<file path="src/rtl/fetch_sequencer_if.sv">
// Fetch-stage control bundle between fetch and the fetch sequencer.
// Fetch side drives PC and the hazard/redirect inputs. The sequencer side drives:
//   - the PC select/target pair,
//   - fetch_valid, flush and misaligned,
//   - the two performance counters.
interface fetch_sequencer_if #(
  parameter int unsigned ADDRESS_BITS = 16,
  parameter int unsigned COUNT_BITS   = 16
);
  logic [ADDRESS_BITS-1:0] PC;
  logic                    stall;
  logic                    imem_ready;
  logic                    branch_valid;
  logic [ADDRESS_BITS-1:0] branch_target;
  logic                    trap;
  logic                    next_PC_select;
  logic [ADDRESS_BITS-1:0] target_PC;
  logic                    fetch_valid;
  logic                    flush;
  logic                    misaligned;
  logic [COUNT_BITS-1:0]   redirect_count;
  logic [COUNT_BITS-1:0]   stall_count;

  // Fetch / pipeline side.
  modport master (
    output PC, stall, imem_ready, branch_valid, branch_target, trap,
    input  next_PC_select, target_PC, fetch_valid, flush, misaligned,
           redirect_count, stall_count
  );

  // Sequencer side.
  modport slave (
    input  PC, stall, imem_ready, branch_valid, branch_target, trap,
    output next_PC_select, target_PC, fetch_valid, flush, misaligned,
           redirect_count, stall_count
  );
endinterface

</file>
<file path="src/rtl/fetch_sequencer.sv">
// Fetch sequencer: each cycle it picks one of three actions for fetch.
//   - advance to PC+4,
//   - hold the current PC,
//   - redirect to a branch or trap target.
// It also flags fetch validity, flushes decode after a redirect and counts
// redirect/stall cycles with saturating counters.
// Ports:
//   clock, reset : sole clock, synchronous active-high reset
//   bus (slave)  : PC/hazard/redirect inputs in; select, target, valid,
//                  flush, misaligned and counters out
module fetch_sequencer #(
  parameter int unsigned           ADDRESS_BITS = 16,
  parameter logic [ADDRESS_BITS-1:0] TRAP_VECTOR = ADDRESS_BITS'(16'h0010),
  parameter int unsigned           COUNT_BITS   = 16
) (
  input  logic                clock,
  input  logic                reset,
  fetch_sequencer_if.slave    bus
);

  typedef enum logic [1:0] {WARMUP, RUN, HOLD, FLUSH} state_t;

  state_t                  state_q, state_d;
  logic                    select_c;
  logic [ADDRESS_BITS-1:0] target_c;
  logic                    valid_c;
  logic                    redirect_inc;
  logic                    stall_inc;
  logic                    misaligned_d;
  logic                    misaligned_q;
  logic [COUNT_BITS-1:0]   redirect_count_q;
  logic [COUNT_BITS-1:0]   stall_count_q;

  // State, misaligned pulse and saturating counters.
  always_ff @(posedge clock) begin
    if (reset) begin
      state_q          <= WARMUP;
      misaligned_q     <= 1'b0;
      redirect_count_q <= '0;
      stall_count_q    <= '0;
    end else begin
      state_q      <= state_d;
      misaligned_q <= misaligned_d;
      if (redirect_inc && (redirect_count_q != '1))
        redirect_count_q <= redirect_count_q + COUNT_BITS'(1);
      if (stall_inc && (stall_count_q != '1))
        stall_count_q <= stall_count_q + COUNT_BITS'(1);
    end
  end

  // Action priority: trap > branch > hold > advance. Reset forces the
  // WARMUP outputs so fetch sits on its reset PC.
  always_comb begin
    state_d      = state_q;
    select_c     = 1'b1;
    target_c     = bus.PC;
    valid_c      = 1'b0;
    redirect_inc = 1'b0;
    stall_inc    = 1'b0;
    misaligned_d = 1'b0;
    if (reset || (state_q == WARMUP)) begin
      state_d = RUN;
    end else if (bus.trap) begin
      target_c     = TRAP_VECTOR;
      state_d      = FLUSH;
      redirect_inc = 1'b1;
    end else if (bus.branch_valid) begin
      target_c     = {bus.branch_target[ADDRESS_BITS-1:2], 2'b00};
      state_d      = FLUSH;
      redirect_inc = 1'b1;
      misaligned_d = |bus.branch_target[1:0];
    end else if (bus.stall || !bus.imem_ready) begin
      state_d   = HOLD;
      stall_inc = 1'b1;
    end else begin
      select_c = 1'b0;
      valid_c  = 1'b1;
      state_d  = RUN;
    end
  end

  assign bus.next_PC_select = select_c;
  assign bus.target_PC      = target_c;
  assign bus.fetch_valid    = valid_c;
  assign bus.flush          = (state_q == FLUSH);
  assign bus.misaligned     = misaligned_q;
  assign bus.redirect_count = redirect_count_q;
  assign bus.stall_count    = stall_count_q;

endmodule

</file>
<file path="src/flat_wrapper.sv">
// flat-port wrapper written by rule: the top's interface ports become plain ports
module fetch_sequencer_flat 
#(
  parameter int unsigned           ADDRESS_BITS = 16,
  parameter logic [ADDRESS_BITS-1:0] TRAP_VECTOR = ADDRESS_BITS'(16'h0010),
  parameter int unsigned           COUNT_BITS   = 16
)
  (clock, reset, bus_PC, bus_stall, bus_imem_ready, bus_branch_valid, bus_branch_target, bus_trap, bus_next_PC_select, bus_target_PC, bus_fetch_valid, bus_flush, bus_misaligned, bus_redirect_count, bus_stall_count);
  fetch_sequencer_if #(.ADDRESS_BITS(ADDRESS_BITS), .COUNT_BITS(COUNT_BITS)) bus_i ();
  input  logic clock;
  input  logic reset;
  input wire logic [$bits(bus_i.PC)-1:0] bus_PC;
  input wire logic [$bits(bus_i.stall)-1:0] bus_stall;
  input wire logic [$bits(bus_i.imem_ready)-1:0] bus_imem_ready;
  input wire logic [$bits(bus_i.branch_valid)-1:0] bus_branch_valid;
  input wire logic [$bits(bus_i.branch_target)-1:0] bus_branch_target;
  input wire logic [$bits(bus_i.trap)-1:0] bus_trap;
  output wire logic [$bits(bus_i.next_PC_select)-1:0] bus_next_PC_select;
  output wire logic [$bits(bus_i.target_PC)-1:0] bus_target_PC;
  output wire logic [$bits(bus_i.fetch_valid)-1:0] bus_fetch_valid;
  output wire logic [$bits(bus_i.flush)-1:0] bus_flush;
  output wire logic [$bits(bus_i.misaligned)-1:0] bus_misaligned;
  output wire logic [$bits(bus_i.redirect_count)-1:0] bus_redirect_count;
  output wire logic [$bits(bus_i.stall_count)-1:0] bus_stall_count;
  assign bus_i.PC = bus_PC;
  assign bus_i.stall = bus_stall;
  assign bus_i.imem_ready = bus_imem_ready;
  assign bus_i.branch_valid = bus_branch_valid;
  assign bus_i.branch_target = bus_branch_target;
  assign bus_i.trap = bus_trap;
  assign bus_next_PC_select = bus_i.next_PC_select;
  assign bus_target_PC = bus_i.target_PC;
  assign bus_fetch_valid = bus_i.fetch_valid;
  assign bus_flush = bus_i.flush;
  assign bus_misaligned = bus_i.misaligned;
  assign bus_redirect_count = bus_i.redirect_count;
  assign bus_stall_count = bus_i.stall_count;
  fetch_sequencer #(.ADDRESS_BITS(ADDRESS_BITS), .TRAP_VECTOR(TRAP_VECTOR), .COUNT_BITS(COUNT_BITS)) u_core (.clock(clock), .reset(reset), .bus(bus_i));
endmodule
</file>
<file path="config.mk">
export PLATFORM = asap7
export DESIGN_NAME = fetch_sequencer_flat
export DESIGN_NICKNAME = d
export VERILOG_FILES = /design/src/rtl/fetch_sequencer_if.sv /design/src/rtl/fetch_sequencer.sv /design/src/flat_wrapper.sv
export SDC_FILE = /design/constraint.sdc
export NUM_CORES = 1
export LEC_CHECK = 0
export BUFFER_PORTS_ARGS = -buffer_cell BUFx2_ASAP7_75t_R
export CAP_MARGIN = 20
export CORE_MARGIN = 1
export CORE_UTILIZATION = 41
export CORNER = TC
export DETAILED_ROUTE_END_ITERATION = 10
export HOLD_SLACK_MARGIN = 8.0
export PLACE_DENSITY = 0.7
export SLEW_MARGIN = 5
export SYNTH_ARGS = -nofsm -noshare
export SYNTH_HDL_FRONTEND = slang
export SYNTH_SLANG_ARGS = --single-unit
</file>
<file path="constraint.sdc">
# times in ps, capacitances in fF
create_clock -name clock -period 605 [get_ports clock]
set_input_delay 30.25 -clock clock [delete_from_list [all_inputs] [get_ports clock]]
set_output_delay 30.25 -clock clock [all_outputs]
set_load 0.5 [all_outputs]
</file>
<file path="asap7_excerpts/config.mk">
# Some lines of asap7/config.mk
# The design's config.mk overrides what is set with ?=.
export DONT_USE_CELLS          = *x1p*_ASAP7* *xp*_ASAP7*
export DONT_USE_CELLS          += SDF* ICG*
export PLACE_DENSITY ?= 0.60
export MIN_ROUTING_LAYER       ?= M2
export MIN_CLK_ROUTING_LAYER   ?= M4
export MAX_ROUTING_LAYER       ?= M7
</file>
<file path="asap7_excerpts/tech.lef">
# Some lines of asap7/lef/asap7_tech_1x_201209.lef
LAYER M1
  TYPE ROUTING ;
  DIRECTION VERTICAL ;
  PITCH 0.036 ;
  WIDTH 0.018 ;
END M1
LAYER M2
  TYPE ROUTING ;
  DIRECTION HORIZONTAL ;
  WIDTH 0.018 ;
  PITCH 0.045 0.036 ;
END M2
LAYER M3
  TYPE ROUTING ;
  DIRECTION VERTICAL ;
  PITCH 0.036 ;
  WIDTH 0.018 ;
END M3
LAYER M4
  TYPE ROUTING ;
  DIRECTION HORIZONTAL ;
  PITCH 0.048 ;
  WIDTH 0.024 ;
END M4
LAYER M5
  TYPE ROUTING ;
  DIRECTION VERTICAL ;
  PITCH 0.048 ;
  WIDTH 0.024 ;
END M5
LAYER M6
  TYPE ROUTING ;
  DIRECTION HORIZONTAL ;
  PITCH 0.064 ;
  WIDTH 0.032 ;
END M6
LAYER M7
  TYPE ROUTING ;
  DIRECTION VERTICAL ;
  PITCH 0.064 ;
  WIDTH 0.032 ;
  TYPE ROUTING ;
  DIRECTION VERTICAL ;
END M7
# Some lines of asap7/lef/asap7sc7p5t_28_R_1x_220121a.lef
SITE asap7sc7p5t
  CLASS CORE ;
  SIZE 0.054 BY 0.270 ;
END asap7sc7p5t
</file>
<file path="asap7_excerpts/setRC.tcl">
# Some lines of asap7/setRC.tcl
# kohm/um and fF/um, for estimates until the routed wires are extracted.
set_layer_rc -layer M2 -resistance 4.62311E-02 -capacitance 1.84542E-01
set_layer_rc -layer M3 -resistance 3.63251E-02 -capacitance 1.53955E-01
set_layer_rc -layer M4 -resistance 2.03083E-02 -capacitance 1.89434E-01
set_layer_rc -layer M5 -resistance 1.93005E-02 -capacitance 1.71593E-01
set_layer_rc -layer M6 -resistance 1.18619E-02 -capacitance 1.76146E-01
set_layer_rc -layer M7 -resistance 1.25311E-02 -capacitance 1.47030E-01
set_wire_rc -signal -resistance 3.23151E-02 -capacitance 1.73323E-01
set_wire_rc -clock -resistance 5.13971E-02 -capacitance 1.44549E-01
</file>
<file path="asap7_excerpts/cells.lib">
/* An excerpt, not the whole library; the values are those that the flow read. It holds, for a
   selection of cell families, the type with the most instances after synthesis of the first run. It
   also covers part of the worst setup path after synthesis of the first run. Some of that path's
   arcs have their delay table, in full. All files have the units and conditions of the first.
   Everything else is left out. */
/* asap7/lib/NLDM/asap7sc7p5t_AO_RVT_TT_nldm_211120.lib.gz */
library (asap7sc7p5t_AO_RVT_TT_nldm_211120) {
  delay_model : table_lookup;
  capacitive_load_unit (1,ff);
  leakage_power_unit : "1pW";
  time_unit : "1ps";
  voltage_unit : "1V";
  input_threshold_pct_fall : 50;
  input_threshold_pct_rise : 50;
  nom_temperature : 25;
  nom_voltage : 0.7;
  output_threshold_pct_fall : 50;
  output_threshold_pct_rise : 50;
  slew_lower_threshold_pct_fall : 10;
  slew_lower_threshold_pct_rise : 10;
  slew_upper_threshold_pct_fall : 90;
  slew_upper_threshold_pct_rise : 90;
  operating_conditions (PVT_0P7V_25C) {
    process : 1;
    temperature : 25;
    voltage : 0.7;
  }
  cell (AO22x1_ASAP7_75t_R) {
    area : 0.13122;
    leakage_power () {
      value : 109.675;
    }
    pin (Y) {
      direction : output;
      function : "(A1 * A2) + (B1 * B2)";
    }
    pin (A1) {
      direction : input;
      capacitance : 0.373286;
    }
    pin (A2) {
      direction : input;
      capacitance : 0.408576;
    }
    pin (B1) {
      direction : input;
      capacitance : 0.396932;
    }
    pin (B2) {
      direction : input;
      capacitance : 0.423442;
    }
  }
}
/* asap7/lib/NLDM/asap7sc7p5t_INVBUF_RVT_TT_nldm_220122.lib.gz */
library (asap7sc7p5t_INVBUF_RVT_TT_nldm_211120) {
  lu_table_template (delay_template_7x7_x1) {
    variable_1 : input_net_transition;
    variable_2 : total_output_net_capacitance;
  }
  cell (BUFx6f_ASAP7_75t_R) {
    area : 0.1458;
    pin (Y) {
      direction : output;
      function : "A";
      timing () {
        related_pin : "A";
        timing_sense : positive_unate;
        timing_type : combinational;
        cell_fall (delay_template_7x7_x1) {
          index_1 ("5, 10, 20, 40, 80, 160, 320");
          index_2 ("2.88, 5.76, 11.52, 23.04, 46.08, 92.16, 184.32");
          values ( \
            "15.8558, 18.1043, 21.8641, 28.5753, 41.4033, 66.7055, 117.228", \
            "17.6858, 19.9362, 23.7036, 30.4251, 43.2495, 68.5685, 119.083", \
            "21.2604, 23.4789, 27.2467, 33.9522, 46.7578, 72.028, 122.543", \
            "27.2737, 29.6023, 33.501, 40.2615, 53.0502, 78.4474, 128.971", \
            "35.5785, 38.1133, 42.1747, 49.1103, 61.9839, 87.2891, 137.748", \
            "46.8189, 49.6562, 54.0969, 61.3466, 74.2953, 99.6163, 150.213", \
            "62.2754, 65.5446, 70.569, 78.3292, 91.6669, 116.761, 167" \
          );
        }
      }
    }
    pin (A) {
      direction : input;
      capacitance : 1.20287;
    }
  }
  cell (INVx1_ASAP7_75t_R) {
    area : 0.04374;
    leakage_power () {
      value : 51.1588;
    }
    pin (Y) {
      direction : output;
      function : "!A";
    }
    pin (A) {
      direction : input;
      capacitance : 0.619928;
    }
  }
}
/* asap7/lib/NLDM/asap7sc7p5t_SEQ_RVT_TT_nldm_220123.lib */
library (asap7sc7p5t_SEQ_RVT_TT_nldm_220123) {
  lu_table_template (delay_template_7x7) {
    variable_1 : input_net_transition;
    variable_2 : total_output_net_capacitance;
  }
  cell (DFFHQNx1_ASAP7_75t_R) {
    area : 0.2916;
    leakage_power () {
      value : 229.737;
    }
    pin (QN) {
      direction : output;
      function : "IQN";
      timing () {
        related_pin : "CLK";
        timing_sense : non_unate;
        timing_type : rising_edge;
        cell_fall (delay_template_7x7) {
          index_1 ("5, 10, 20, 40, 80, 160, 320");
          index_2 ("0.72, 1.44, 2.88, 5.76, 11.52, 23.04, 46.08");
          values ( \
            "45.3965, 50.6291, 58.9449, 71.3712, 92.0028, 130.155, 205.035", \
            "47.1353, 52.3665, 60.6831, 73.1098, 93.7363, 131.906, 206.78", \
            "50.4067, 55.6394, 63.9543, 76.3841, 97.0178, 135.181, 210.049", \
            "56.0443, 61.2689, 69.5821, 82.014, 102.663, 140.816, 215.688", \
            "63.7522, 69.0054, 77.3232, 89.7627, 110.403, 148.556, 223.446", \
            "74.2208, 79.4393, 87.7537, 100.194, 120.85, 159.017, 233.905", \
            "88.24, 93.4425, 101.744, 114.199, 134.848, 173.039, 247.907" \
          );
        }
      }
    }
    pin (CLK) {
      direction : input;
      capacitance : 0.474736;
    }
    pin (D) {
      direction : input;
      capacitance : 0.558822;
    }
    ff (IQN,IQNN) {
      clocked_on : "CLK";
      next_state : "!D";
    }
  }
}
/* asap7/lib/NLDM/asap7sc7p5t_SIMPLE_RVT_TT_nldm_211120.lib.gz */
library (asap7sc7p5t_SIMPLE_RVT_TT_nldm_211120) {
  lu_table_template (delay_template_7x7_x1) {
    variable_1 : input_net_transition;
    variable_2 : total_output_net_capacitance;
  }
  cell (AND2x2_ASAP7_75t_R) {
    area : 0.08748;
    leakage_power () {
      value : 149.786;
    }
    pin (Y) {
      direction : output;
      function : "(A * B)";
    }
    pin (A) {
      direction : input;
      capacitance : 0.483326;
    }
    pin (B) {
      direction : input;
      capacitance : 0.526322;
    }
  }
  cell (OR4x1_ASAP7_75t_R) {
    area : 0.10206;
    leakage_power () {
      value : 88.8269;
    }
    pin (Y) {
      direction : output;
      function : "(A) + (B) + (C) + (D)";
      timing () {
        related_pin : "B";
        timing_sense : positive_unate;
        timing_type : combinational;
        cell_fall (delay_template_7x7_x1) {
          index_1 ("5, 10, 20, 40, 80, 160, 320");
          index_2 ("0.72, 1.44, 2.88, 5.76, 11.52, 23.04, 46.08");
          values ( \
            "34.338, 38.4063, 45.0185, 56.0514, 75.7499, 113.464, 188.187", \
            "35.3552, 39.434, 46.0291, 57.0658, 76.7878, 114.492, 189.221", \
            "37.5363, 41.6042, 48.1986, 59.2439, 78.9521, 116.69, 191.4", \
            "42.1769, 46.2311, 52.866, 63.899, 83.5631, 121.275, 196.013", \
            "49.3899, 53.6617, 60.4896, 71.8317, 91.7006, 129.451, 204.191", \
            "60.6361, 65.0833, 72.185, 83.6649, 103.801, 142.077, 216.887", \
            "78.3083, 83.2131, 90.7215, 102.581, 122.955, 161.18, 236.412" \
          );
        }
      }
    }
    pin (A) {
      direction : input;
      capacitance : 0.596175;
    }
    pin (B) {
      direction : input;
      capacitance : 0.551855;
    }
    pin (C) {
      direction : input;
      capacitance : 0.547777;
    }
    pin (D) {
      direction : input;
      capacitance : 0.567232;
    }
  }
}
</file>
# --- Word-level counts from Yosys, hierarchy flattened ---
# Cells that the tools add are included.
classes:
  addsub: 2
  mul: 0
  div_mod_pow: 0
  n_lt_le_gt_ge: 0
  n_eq_ne: 3
  shifts: 0
  muxes: 21
  n_bitwise: 1
  reduce_logical: 9
op_table:
  columns: ["cell", "count"]
  rows:
  - ["$mux 16", 3]
  - ["$add 16x1->16 const B", 2]
  - ["$ne 16x16->1 const B", 2]
  - ["$mux 1", 15]
  - ["$mux 2", 3]
  - ["$reduce_or 2->1", 2]
  - ["$reduce_or 4->1", 1]
  - ["$eq 2x2->1 const B", 1]
  - ["$logic_and 1x1->1", 2]
  - ["$logic_not 2->1", 1]
  - ["$logic_or 1x1->1", 2]
  - ["$logic_not 1->1", 1]
  - ["$not 1->1", 1]
totals:
  regBits: 35
  latchBits: 0
  mem_bits_rw: 0
  rom_bits: 0
  inputBits: 38
  out_inout_bits: 52
  elab_cells: 41
  memories: 0

# --- Longest topological paths before layout ---
# Gate-level depths: netlist of the first run.
logic_depth:
  depth_word: 7
  mapped_depth: 7
  depth_no_buf: 5

# --- Worst setup path before layout of the first run ---
# Ideal clock, no wire load.
synth_timing:
  path_type: "register to register"
  from: "register u_core.stall_count_q[0] (netlist: u_core.bus.stall_count[0])"
  to: "register u_core.stall_count_q[14] (netlist: u_core.bus.stall_count[14])"
  setup_time_ps: 20.5
  arrival_ps: 242.6
  required_time_ps: 584.5
  setup_slack_ps: 341.9
  path_stages_with_launch: 7
  n_path_buf: 1
  period_less_slack_ps: 263.1
  cell_sequence: "DFFHQNx1 OR5x1 OR2x2 OR4x1 BUFx6f OA21x2 NOR3x2"
synth_between:
  elab_chain_len: 2
  word_cells_on_any_way: 3
  classes_between: "1 x add/sub; 1 x eq/ne; 1 x reduce/logical"
synth_lines:
  columns: ["item", "line_no", "rtl"]
  rows:
  - ["from (decl)", "fetch_sequencer.sv:32", "logic [COUNT_BITS-1:0] stall_count_q;"]
  - ["from (signal assigned)", "fetch_sequencer.sv:47", "stall_count_q <= stall_count_q + COUNT_BITS'(1);"]
  - ["branches (longest 2 deep; another with $add 16x1->16)", null, null]
# Parallel ways; which one is timed is not known.
# A chain may end at the register's enable or synchronous reset.

# --- Worst setup path after layout of the first run ---
layout_timing:
  from: "register u_core.state_q[0]"
  to: "output port bus_target_PC[14]"
layout_between:
  elab_chain_len: 3
layout_lines:
  columns: ["item", "line_no", "rtl"]
  rows:
  - ["from (decl)", "fetch_sequencer.sv:23", "state_t state_q, state_d;"]
  - ["from (signal assigned)", "fetch_sequencer.sv:42", "state_q <= state_d;"]
  - ["$logic_not 2->1", "fetch_sequencer.sv:61", "if (reset || (state_q == WARMUP)) begin"]
  - ["$logic_or 1x1->1", "fetch_sequencer.sv:61", null]
  - ["$mux 16", "fetch_sequencer.sv:61", null]
  - ["to (decl)", "flat_wrapper.sv:19", "output wire logic [$bits(bus_i.target_PC)-1:0] bus_target_PC;"]
# No other way between the ends.

# --- The excerpt's cells in the synthesized netlist of the first run ---
synth_cells_by_type:
  columns: ["cell", "count", "area_um2"]
  rows:
  - ["INVx1", 41, 1.793]
  - ["DFFHQNx1", 35, 10.206]
  - ["AND2x2", 16, 1.400]
  - ["AO22x1", 13, 1.706]
  - ["OR4x1", 12, 1.225]
  - ["BUFx6f", 1, 0.146]
  - ["types not in the excerpt (28)", 106, 12.320]
  - ["total", 224, 28.796]

# --- Slew, load and delay along the worst setup path after synthesis of the first run ---
# Ideal clock, no wire load.
synth_launch:
  path_type: "register to register"
  launch_clock_arrival_ps: 0.0
synth_arcs:
  columns: ["cell", "arc", "edges", "in_slew_ps", "fanout", "output_load_fF", "arc_delay_ps", "t_out_ps"]
  rows:
  - ["DFFHQNx1", "CLK->QN", "rise->fall", 0.0, 3, 1.95, 51.8, 51.8]
  - ["OR5x1", "E->Y", "fall->fall", 28.5, 4, 2.72, 60.8, 112.6]
  - ["OR2x2", "A->Y", "fall->fall", 30.5, 1, 0.55, 27.6, 140.2]
  - ["OR4x1", "B->Y", "fall->fall", 8.6, 1, 1.20, 37.8, 178.0]
  - ["BUFx6f", "A->Y", "fall->fall", 17.5, 6, 6.96, 23.4, 201.4]
  - ["OA21x2", "A2->Y", "fall->fall", 12.7, 1, 2.40, 28.3, 229.7]
  - ["NOR3x2", "C->Y", "fall->rise", 14.6, 1, 0.56, 12.9, 242.6]
synth_capture:
  arrival_ps: 242.6
  required_time_ps: 584.5
  setup_slack_ps: 341.9

==> results of run 1 <==
[power groups by stage]
stage                     Sequential, mW  Combinational (mW)  Clock, mW
after floorplan                   0.0731              0.0116          0
after global placement            0.0737              0.0185          0
after detailed placement          0.0737              0.0186          0
after CTS                         0.0706              0.0189     0.0549
after global routing              0.0707              0.0198     0.0566
final                             0.0706              0.0187     0.0540
[state kept, by name, indices dropped and copies added, names as in the netlist]
register	cells
u_core.bus.misaligned	1
u_core.state_q	2
u_core.bus.redirect_count	16
u_core.bus.stall_count	16
[logic make-up (layout without fill, tap and decap cells)]
kind of cell           Yosys count  after routing  synth area share, %
flip-flops                      35             35                 35.4
AND/OR/NAND/NOR                 78             78                 27.5
buffers and inverters           50            141                 9.62
XOR/XNOR                        11             11                 6.18
AO/OA/AOI/OAI                   50             50                 21.3
[routing by layer]
layer  vias to the layer above  GRT usage [%]
M1                         942              -
M2                        1151           15.0
M3                         149           12.6
M4                          74           2.16
M5                           0           3.98
M6                           0              0
M7                           -              0
[cells in the mapped netlist (all sizes together), types with 3 or more instances]
cell type / n / area share (%)
INV: 41 / 6.2
DFFHQN: 35 / 35
AND2: 17 / 5.4
AO22: 13 / 5.9
OR4: 12 / 4.3
AND3: 11 / 3.4
XNOR2: 11 / 6.2
BUF: 9 / 3.4
AO21: 8 / 2.4
NOR2: 8 / 2.4
OA21: 7 / 2.5
OAI21: 7 / 2.8
OR2: 7 / 2.1
OA211: 6 / 2.4
OR3: 6 / 1.8
OR5: 5 / 2.0
NAND2: 4 / 1.2
AND4: 3 / 1.1
AOI21: 3 / 1.2
NOR3: 3 / 2.6
[metrics by stage]
stage	total power, mW	utilization, %	hold slack (ps)	instance area, µm²	instances
final	0.143	55.4	13.2	37.3	375
after global routing	0.147	55.4	9.99	37.3	375
after CTS	0.144	55.4	11.8	37.3	375
after detailed placement	0.0923	53.5	57.9	36.1	364
after global placement	0.0922	53.5	57.7	36.1	364
after floorplan	0.0847	-	40.9	28.8	224
[worst max path at each step]
stage                                         start                           end  slack (ps)  depth (start not counted)
final                             u_core.state_q[0]             bus_target_PC[14]         289                          4
after global routing              u_core.state_q[0]             bus_target_PC[14]         273                          4
after CTS                         u_core.state_q[0]             bus_target_PC[14]         288                          4
after detailed placement                      reset  u_core.bus.redirect_count[0]         301                          6
after global placement                        reset  u_core.bus.redirect_count[0]         305                          6
after floorplan           u_core.bus.stall_count[0]    u_core.bus.stall_count[14]         342                          6
[repair_timing]
action	CTS	global route
setup buffers	0	0
endpoints found under the hold margin	4	0
hold buffers	3	0
resized for setup	0	0
[worst min-delay path, stage by stage]
cell    delay, ps
BUFx2          15
OA21x2         22
BUFx2          17
[final cells by class]
| type | instances | area [µm²] | share of cell area, % |
|---|---|---|---|
| repair buffers | 92 | 6.71 | 18.0 |
| inverters | 41 | 1.79 | 4.81 |
| well taps | 60 | 1.75 | 4.69 |
| multi-input cells | 139 | 15.8 | 42.4 |
| flip-flops and latches | 35 | 10.2 | 27.4 |
| clock buffers | 8 | 1.04 | 2.77 |
==> out/results.tsv, run 1 <==
metric	value	unit
Layout area overhead	29.6	%
Rel. slew slack	46.5	%
hold-critical path depth	3	
max cap viols	0	
WL M4	41	µm
CTS Sinks	35	
fraction of layout cells with a size suffix above 1	48.9	%
Synth cell types	34	
status	completed	
YS warnings	1	
minimum clock period	316	ps
Placer Congestion	0.538	
Vias/cell	6.18	
ys flop type	DFFHQNx1	
setup TNS	0	ps
Switching Power	32.5	µW
global-route wire length before repair	984	µm
Worst Hold Class	primary input to flop	
post-route ant nets	0	
Antenna diodes	0	
Final Skew	5.40	ps
GRT overflow	0	
hold path start	bus_branch_target[0]	
mean post-synth cell area	0.129	µm²
final worst slack	289	ps
Routed WL	589	µm
Internal	111	µW
Critical Path, Cell by Cell	AOI21x1 > NAND2x1 > AO22x1 > BUFx2	
IO buf count	89	
later-pin clock latency in the skew report	52	ps
Clock power frac	37.7	%
Nets	352	
CTS buffer count	5	
Avg WL per Cell	1.57	µm
gr usage total	6.86	%
unrepaired setup endpoints after global routing	false	
via count	2316	
highest routed layer	M5	
M2 wire length	233	µm
crit path max fanout	20	
TritonCTS clock tree	built	
Critical path buffers and inverters	1	
hold path endpoint	u_core.bus.misaligned	
Final Max Slew Viols	0	
Root Buffer	BUFx2	
area of the die	108	µm²
Syn Nets	262	
worst path arrival time	286	ps
# rows	30	
Period Utilization, post-route	52.3	%
DR DRC count	0	
CP top delay family	compound AO/OA/AOI/OAI gates	
Post-Syn Instances	224	
M3 wire len	264	µm
post-synthesis sequential area ratio	35.4	%
Starting Density	42.7	%
Place WS	301	ps
worst r2r path cells	5	
Crit-path slowest cell	NAND2x1	
commonest non-fill, non-tap cell in the layout	BUFx2	
fill count	391	
I/O pin count	90	
Crit. End Element	primary output	
Comb pwr share	13.0	%
Max IR drop VDD	1260	µV
first-pass detailed-route iteration total	3	
Core Region	67.4	µm²
RR Startpoint	u_core.state_q[0]	
reg-to-reg slack, setup	318	ps
chip width	10.4	µm
# H-tree levels	2	
register bit total from synthesis	35	
setup violators final	0	
die height	10.4	µm
Post-synth ARST share	0	%
Worst-Margin Slew	171	ps
startpoint types	flop	
Switching Share	22.6	%
most frequent cells in the layout	97 x BUFx2, 41 x INVx1, 35 x DFFHQNx1	
CTS max path bufs	2	
leakage power	34.2	nW
PD cells	3840	nW/µm²
clk slew on worst S/H paths	34	ps
initial DRC count	26	
final hold viol count	0	
Peak Freq	3.16	GHz
Seq pwr share	49.3	%
vias in the first global route	2272	
Critical Path RT	575	ps
mapped cell area	28.8	µm²
dpl hpwl	487	µm
pin count of the biggest net entering global routing	26	
crit path kind	flop to primary output	
Max stage delay on crit path	70	ps
Worst R2R End	u_core.bus.redirect_count[0]	
Note: power is estimated with default switching activity, not from simulation.
==> inputs of run 2 (changes only) <==
==> constraint.sdc (replaced) <==
# times in ps, capacitances in fF
create_clock -name clock -period 326 [get_ports clock]
set_input_delay 16.3 -clock clock [delete_from_list [all_inputs] [get_ports clock]]
set_output_delay 16.3 -clock clock [all_outputs]
set_load 0.5 [all_outputs]
==> run 2 against run 1 <==
  * Sequential cell count unchanged
  * Final cell count increased by 1.6%
  * Clock skew decreased by 0.25 ps
  * Sequential share of layout area decreased by 0.075 points
  * Global-route usage increased by 0.13 points
  * First-iteration DRC count increased by 73%
  * Sequential power increased by 84%
  * Power increased by 67%
  * Clock-buffer cell count unchanged
  * Via count increased by 0.39%
  * Register-to-register slack got worse by 280 ps
  * Utilization increased by 0.15 points
==> out/results.tsv, run 2 (synthesis results as in run 1) <==
metric	value	unit	change
CTS Sinks	35		unchanged
Placer Congestion	0.533		was 0.538
Peak Freq	3.39	GHz	
Worst-Margin Slew	174	ps	was 171 ps
Layout area overhead	29.9	%	was 29.6%
leakage power	34.0	nW	was 34.2 nW
Nets	358		was 352
first-pass detailed-route iteration total	4		was 3
clk slew on worst S/H paths	33	ps	was 34 ps
fin util	55.5	%	was 55.4%
area of the die	108	µm²	unchanged
chip width	10.4	µm	unchanged
Finished Layout Cells	381		was 375
Rel. slew slack	45.6	%	was 46.5%
status	completed		unchanged
vias in the first global route	2274		was 2,272
IO buf count	89		unchanged
crit path max fanout	15		was 20
Antenna diodes	0		unchanged
initial DRC count	45		was 26
global-route wire length before repair	992	µm	was 984 µm
Starting Density	42.7	%	unchanged
max cap viols	0		unchanged
setup TNS	0	ps	unchanged
Root Buffer	BUFx2		unchanged
Period Utilization, post-route	90.4	%	
CTS max path bufs	2		unchanged
GRT overflow	0		unchanged
final hold viol count	0		unchanged
Max IR drop VDD	1640	µV	was 1260 µV
Final Max Slew Viols	0		unchanged
die height	10.4	µm	unchanged
TritonCTS clock tree	built		unchanged
Crit. End Element	primary output		unchanged
commonest non-fill, non-tap cell in the layout	BUFx2		unchanged
post-CTS sizing	0		unchanged
unrepaired setup endpoints after global routing	false		unchanged
PD cells	6400	nW/µm²	was 3840 nW/µm²
Critical Path RT	310	ps	was 575 ps
via count	2325		was 2,316
setup violators final	0		unchanged
# H-tree levels	2		unchanged
DR DRC count	0		unchanged
# rows	30		unchanged
Worst Hold Class	primary input to flop		unchanged
later-pin clock latency in the skew report	52	ps	about the same
dpl hpwl	489	µm	was 487 µm
worst path arrival time	278	ps	was 286 ps
cell total after placement	366		was 364
Final Skew	5.15	ps	was 5.40 ps
Register Area	10.2	µm²	unchanged
multi-input logic area	15.8	µm²	unchanged
Core Region	67.4	µm²	unchanged
minimum clock period	295	ps	
gr usage total	6.99	%	was 6.86%
I/O pin count	90		unchanged
post-route ant nets	0		unchanged
Vias/cell	6.10		was 6.18
most frequent cells in the layout	102 x BUFx2, 41 x INVx1, 35 x DFFHQNx1		was 97 x BUFx2, 41 x INVx1, 35 x DFFHQNx1
Routed WL	604	µm	was 589 µm
crit path kind	flop to primary output		unchanged
fraction of layout cells with a size suffix above 1	49.8	%	was 48.9%
startpoint types	flop		unchanged
pin count of the biggest net entering global routing	26		unchanged
CTS buffer count	5		unchanged
fill count	395		was 391
Avg WL per Cell	1.59	µm	was 1.57 µm
Worst Hold Slack	10.3	ps	was 13.2 ps
[run 2: worst max-delay path, cell delays in order (launching register included)]
cell and delay [ps]:
DFFHQNx1 68, AOI21x1 28, NAND2x1 41, BUFx3 38, AO22x1 29, BUFx2 19
[run 2: power breakdown]
| group | internal (mW) | switching [mW] |
|---|---|---|
| clock network | 0.0297 | 0.0422 |
| registers | 0.128 | 0.00186 |
| logic | 0.0218 | 0.0157 |
[run 2: metal layers]
layer  vias up  GRT usage, %  wire length, µm  part of all wire, %
M6           0             0                0                    0
M3         129          12.6              272                   45
M5           0          3.91               53                  8.8
M2        1172          15.3              234                   39
M4          71          2.68               43                  7.1
M7           -             0                0                    0
M1         953             -                -                    -
[run 2: area by class of cell]
| cell class | count | share of cell area [%] |
|---|---|---|
| clock buffer | 8 | 1.79 |
| inverter | 41 | 4.79 |
| multi-input combinational | 139 | 42.3 |
| sequential | 35 | 27.3 |
| tap | 60 | 4.68 |
| timing repair buffer | 98 | 19.2 |
[run 2: path summary, 6_finish.rpt]
| kind | startpoint | endpoint | slack (ps) | cells after the start |
|---|---|---|---|---|
| worst max-delay path | u_core.state_q[0] | bus_target_PC[15] | 31 | 5 |
| worst min-delay path | reset | u_core.bus.redirect_count[15] | 10 | 3 |
| worst max register to register | u_core.bus.stall_count[0] | u_core.bus.stall_count[14] | 38 | 5 |
| worst min register to register | u_core.bus.redirect_count[15] | u_core.bus.redirect_count[15] | 57 | 1 |
[run 2: timing repair]
item / CTS / global route
endpoints found under the hold margin: 7 / 1
hold buffers: 6 / 1
setup buffers: 0 / 0
[run 2: per-stage QoR]
stage                     instance area (µm²)  total power [mW]  worst slack (ps)
final                                    37.4             0.240              31.4
after floorplan                          28.8             0.157              62.9
after CTS                                37.3             0.241              30.4
after global routing                     37.4             0.247              14.4
after global placement                   36.2             0.172              43.0
after detailed placement                 36.2             0.172              42.0
==> inputs of run 3 (changes only) <==
--- a/config.mk
+++ b/config.mk
@@ -13,6 +13,7 @@
 export DETAILED_ROUTE_END_ITERATION = 10
 export HOLD_SLACK_MARGIN = 8.0
 export PLACE_DENSITY = 0.7
+export RECOVER_POWER = 50
 export SLEW_MARGIN = 5
 export SYNTH_ARGS = -nofsm -noshare
 export SYNTH_HDL_FRONTEND = slang
==> run 3 against run 2 <==
  * Wire length rose by 0.17%
  * Via count barely moved
  * Critical path depth did not move
  * Hold slack barely moved
  * Fmax barely moved
  * Sequential cell count did not move
  * Sequential share of layout area barely moved
  * Sequential power barely moved
  * Die area did not move
  * Power barely moved
  * First-iteration DRC count did not move
==> out/results.tsv, run 3 (synthesis results as in run 1) <==
metric	value	unit	change
status	completed		unchanged
DR DRC count	0		unchanged
initial DRC count	45		unchanged
PD cells	6400	nW/µm²	about the same
minimum clock period	295	ps	about the same
clk slew on worst S/H paths	33	ps	about the same
vias in the first global route	2274		unchanged
setup TNS	0	ps	unchanged
area of the die	108	µm²	unchanged
dpl hpwl	489	µm	unchanged
CTS Sinks	35		unchanged
Core Region	67.4	µm²	unchanged
I/O pin count	90		unchanged
setup violators final	0		unchanged
IO buf count	89		unchanged
Rel. slew slack	45.6	%	about the same
later-pin clock latency in the skew report	52	ps	about the same
Avg WL per Cell	1.59	µm	about the same
Crit. End Element	primary output		unchanged
GRT overflow	0		unchanged
gr usage total	6.99	%	unchanged
CTS buffer count	5		unchanged
area post-placement	36.2	µm²	unchanged
TritonCTS clock tree	built		unchanged
CTS max path bufs	2		unchanged
Layout area overhead	29.9	%	about the same
Period Utilization, post-route	90.4	%	about the same
Final Skew	5.17	ps	was 5.15 ps
# rows	30		unchanged
worst path arrival time	278	ps	about the same
chip width	10.4	µm	unchanged
pin count of the biggest net entering global routing	26		unchanged
Antenna diodes	0		unchanged
fill count	396		was 395
multi-input logic area	15.8	µm²	unchanged
Final Max Slew Viols	0		unchanged
unrepaired setup endpoints after global routing	false		unchanged
Vias/cell	6.11		was 6.10
setup bufs post-CTS	0		unchanged
fraction of layout cells with a size suffix above 1	49.8	%	unchanged
Register Area	10.2	µm²	unchanged
die height	10.4	µm	unchanged
crit path kind	flop to primary output		unchanged
final instance area	37.4	µm²	about the same
Placer Congestion	0.533		unchanged
M3 wire len	272	µm	unchanged
Nets	358		unchanged
most frequent cells in the layout	103 x BUFx2, 41 x INVx1, 35 x DFFHQNx1		was 102 x BUFx2, 41 x INVx1, 35 x DFFHQNx1
Worst Hold Class	primary input to flop		unchanged
final hold viol count	0		unchanged
Starting Density	42.7	%	unchanged
post-CTS sizing	0		unchanged
first-pass detailed-route iteration total	3		was 4
# H-tree levels	2		unchanged
Critical Path RT	310	ps	about the same
leakage power	34.0	nW	about the same
Root Buffer	BUFx2		unchanged
post-route ant nets	0		unchanged
commonest non-fill, non-tap cell in the layout	BUFx2		unchanged
max cap viols	0		unchanged
crit path max fanout	15		unchanged
startpoint types	flop		unchanged
M2 wire length	235	µm	was 234 µm
Worst-Margin Slew	174	ps	about the same
global-route wire length before repair	992	µm	unchanged
Routed WL	605	µm	was 604 µm
Max IR drop VDD	1640	µV	about the same
Peak Freq	3.39	GHz	about the same
WL M4	42	µm	was 43 µm
via count	2327		was 2,325
run 3: cell count changes in the layout (fill, tap and decap cells not counted):
cell   previous run  this run
BUFx2           102       103
BUFx3             2         1
run 3: worst max-delay path: stages, from the launching register on:
cell      delay, ps
DFFHQNx1         68
AOI21x1          28
NAND2x1          41
BUFx3            38
AO22x1           29
BUFx2            19
run 3: layout make-up:
cell class	instances	area share (%)
Inverter	41	4.80
Timing Repair Buffer	98	19.1
Multi-Input combinational cell	139	42.3
Sequential cell	35	27.3
Clock buffer	8	1.79
Tap cell	60	4.68
run 3: final timing paths:
check,from,end,slack (ps),depth (start not counted)
worst max-delay path,u_core.state_q[0],bus_target_PC[15],31,5
worst min-delay path,reset,u_core.bus.redirect_count[15],10,3
worst max register to register,u_core.bus.stall_count[0],u_core.bus.stall_count[14],38,5
worst min register to register,u_core.bus.redirect_count[15],u_core.bus.redirect_count[15],57,1
run 3: metrics by stage:
stage               util (%)  hold slack, ps  total power, mW  cells  setup slack (ps)
finish                  55.5            10.3            0.239    381              31.3
CTS                     55.4            10.5            0.241    380              30.4
detailed placement      53.8            43.9            0.172    366              42.0
floorplan                  -            27.0            0.157    224              62.9
global route            55.5            10.4            0.246    381              14.4
global placement        53.8            43.8            0.172    366              43.0
run 3: what timing repair did:
action                     4_1_cts  5_1_grt
setup endpoints to repair        0        0
hold endpoints to repair         7        1
hold buffers                     6        1
run 3: routing by layer:
metal  global-route usage [%]  part of all wire (%)
M6                          0                     0
M4                       2.68                   6.9
M3                       12.6                    45
M2                       15.3                    39
M7                          0                     0
M5                       3.91                   8.8
run 3: power breakdown:
group	switching [mW]	internal (mW)
registers	0.00184	0.128
logic	0.0157	0.0216
clock network	0.0422	0.0297
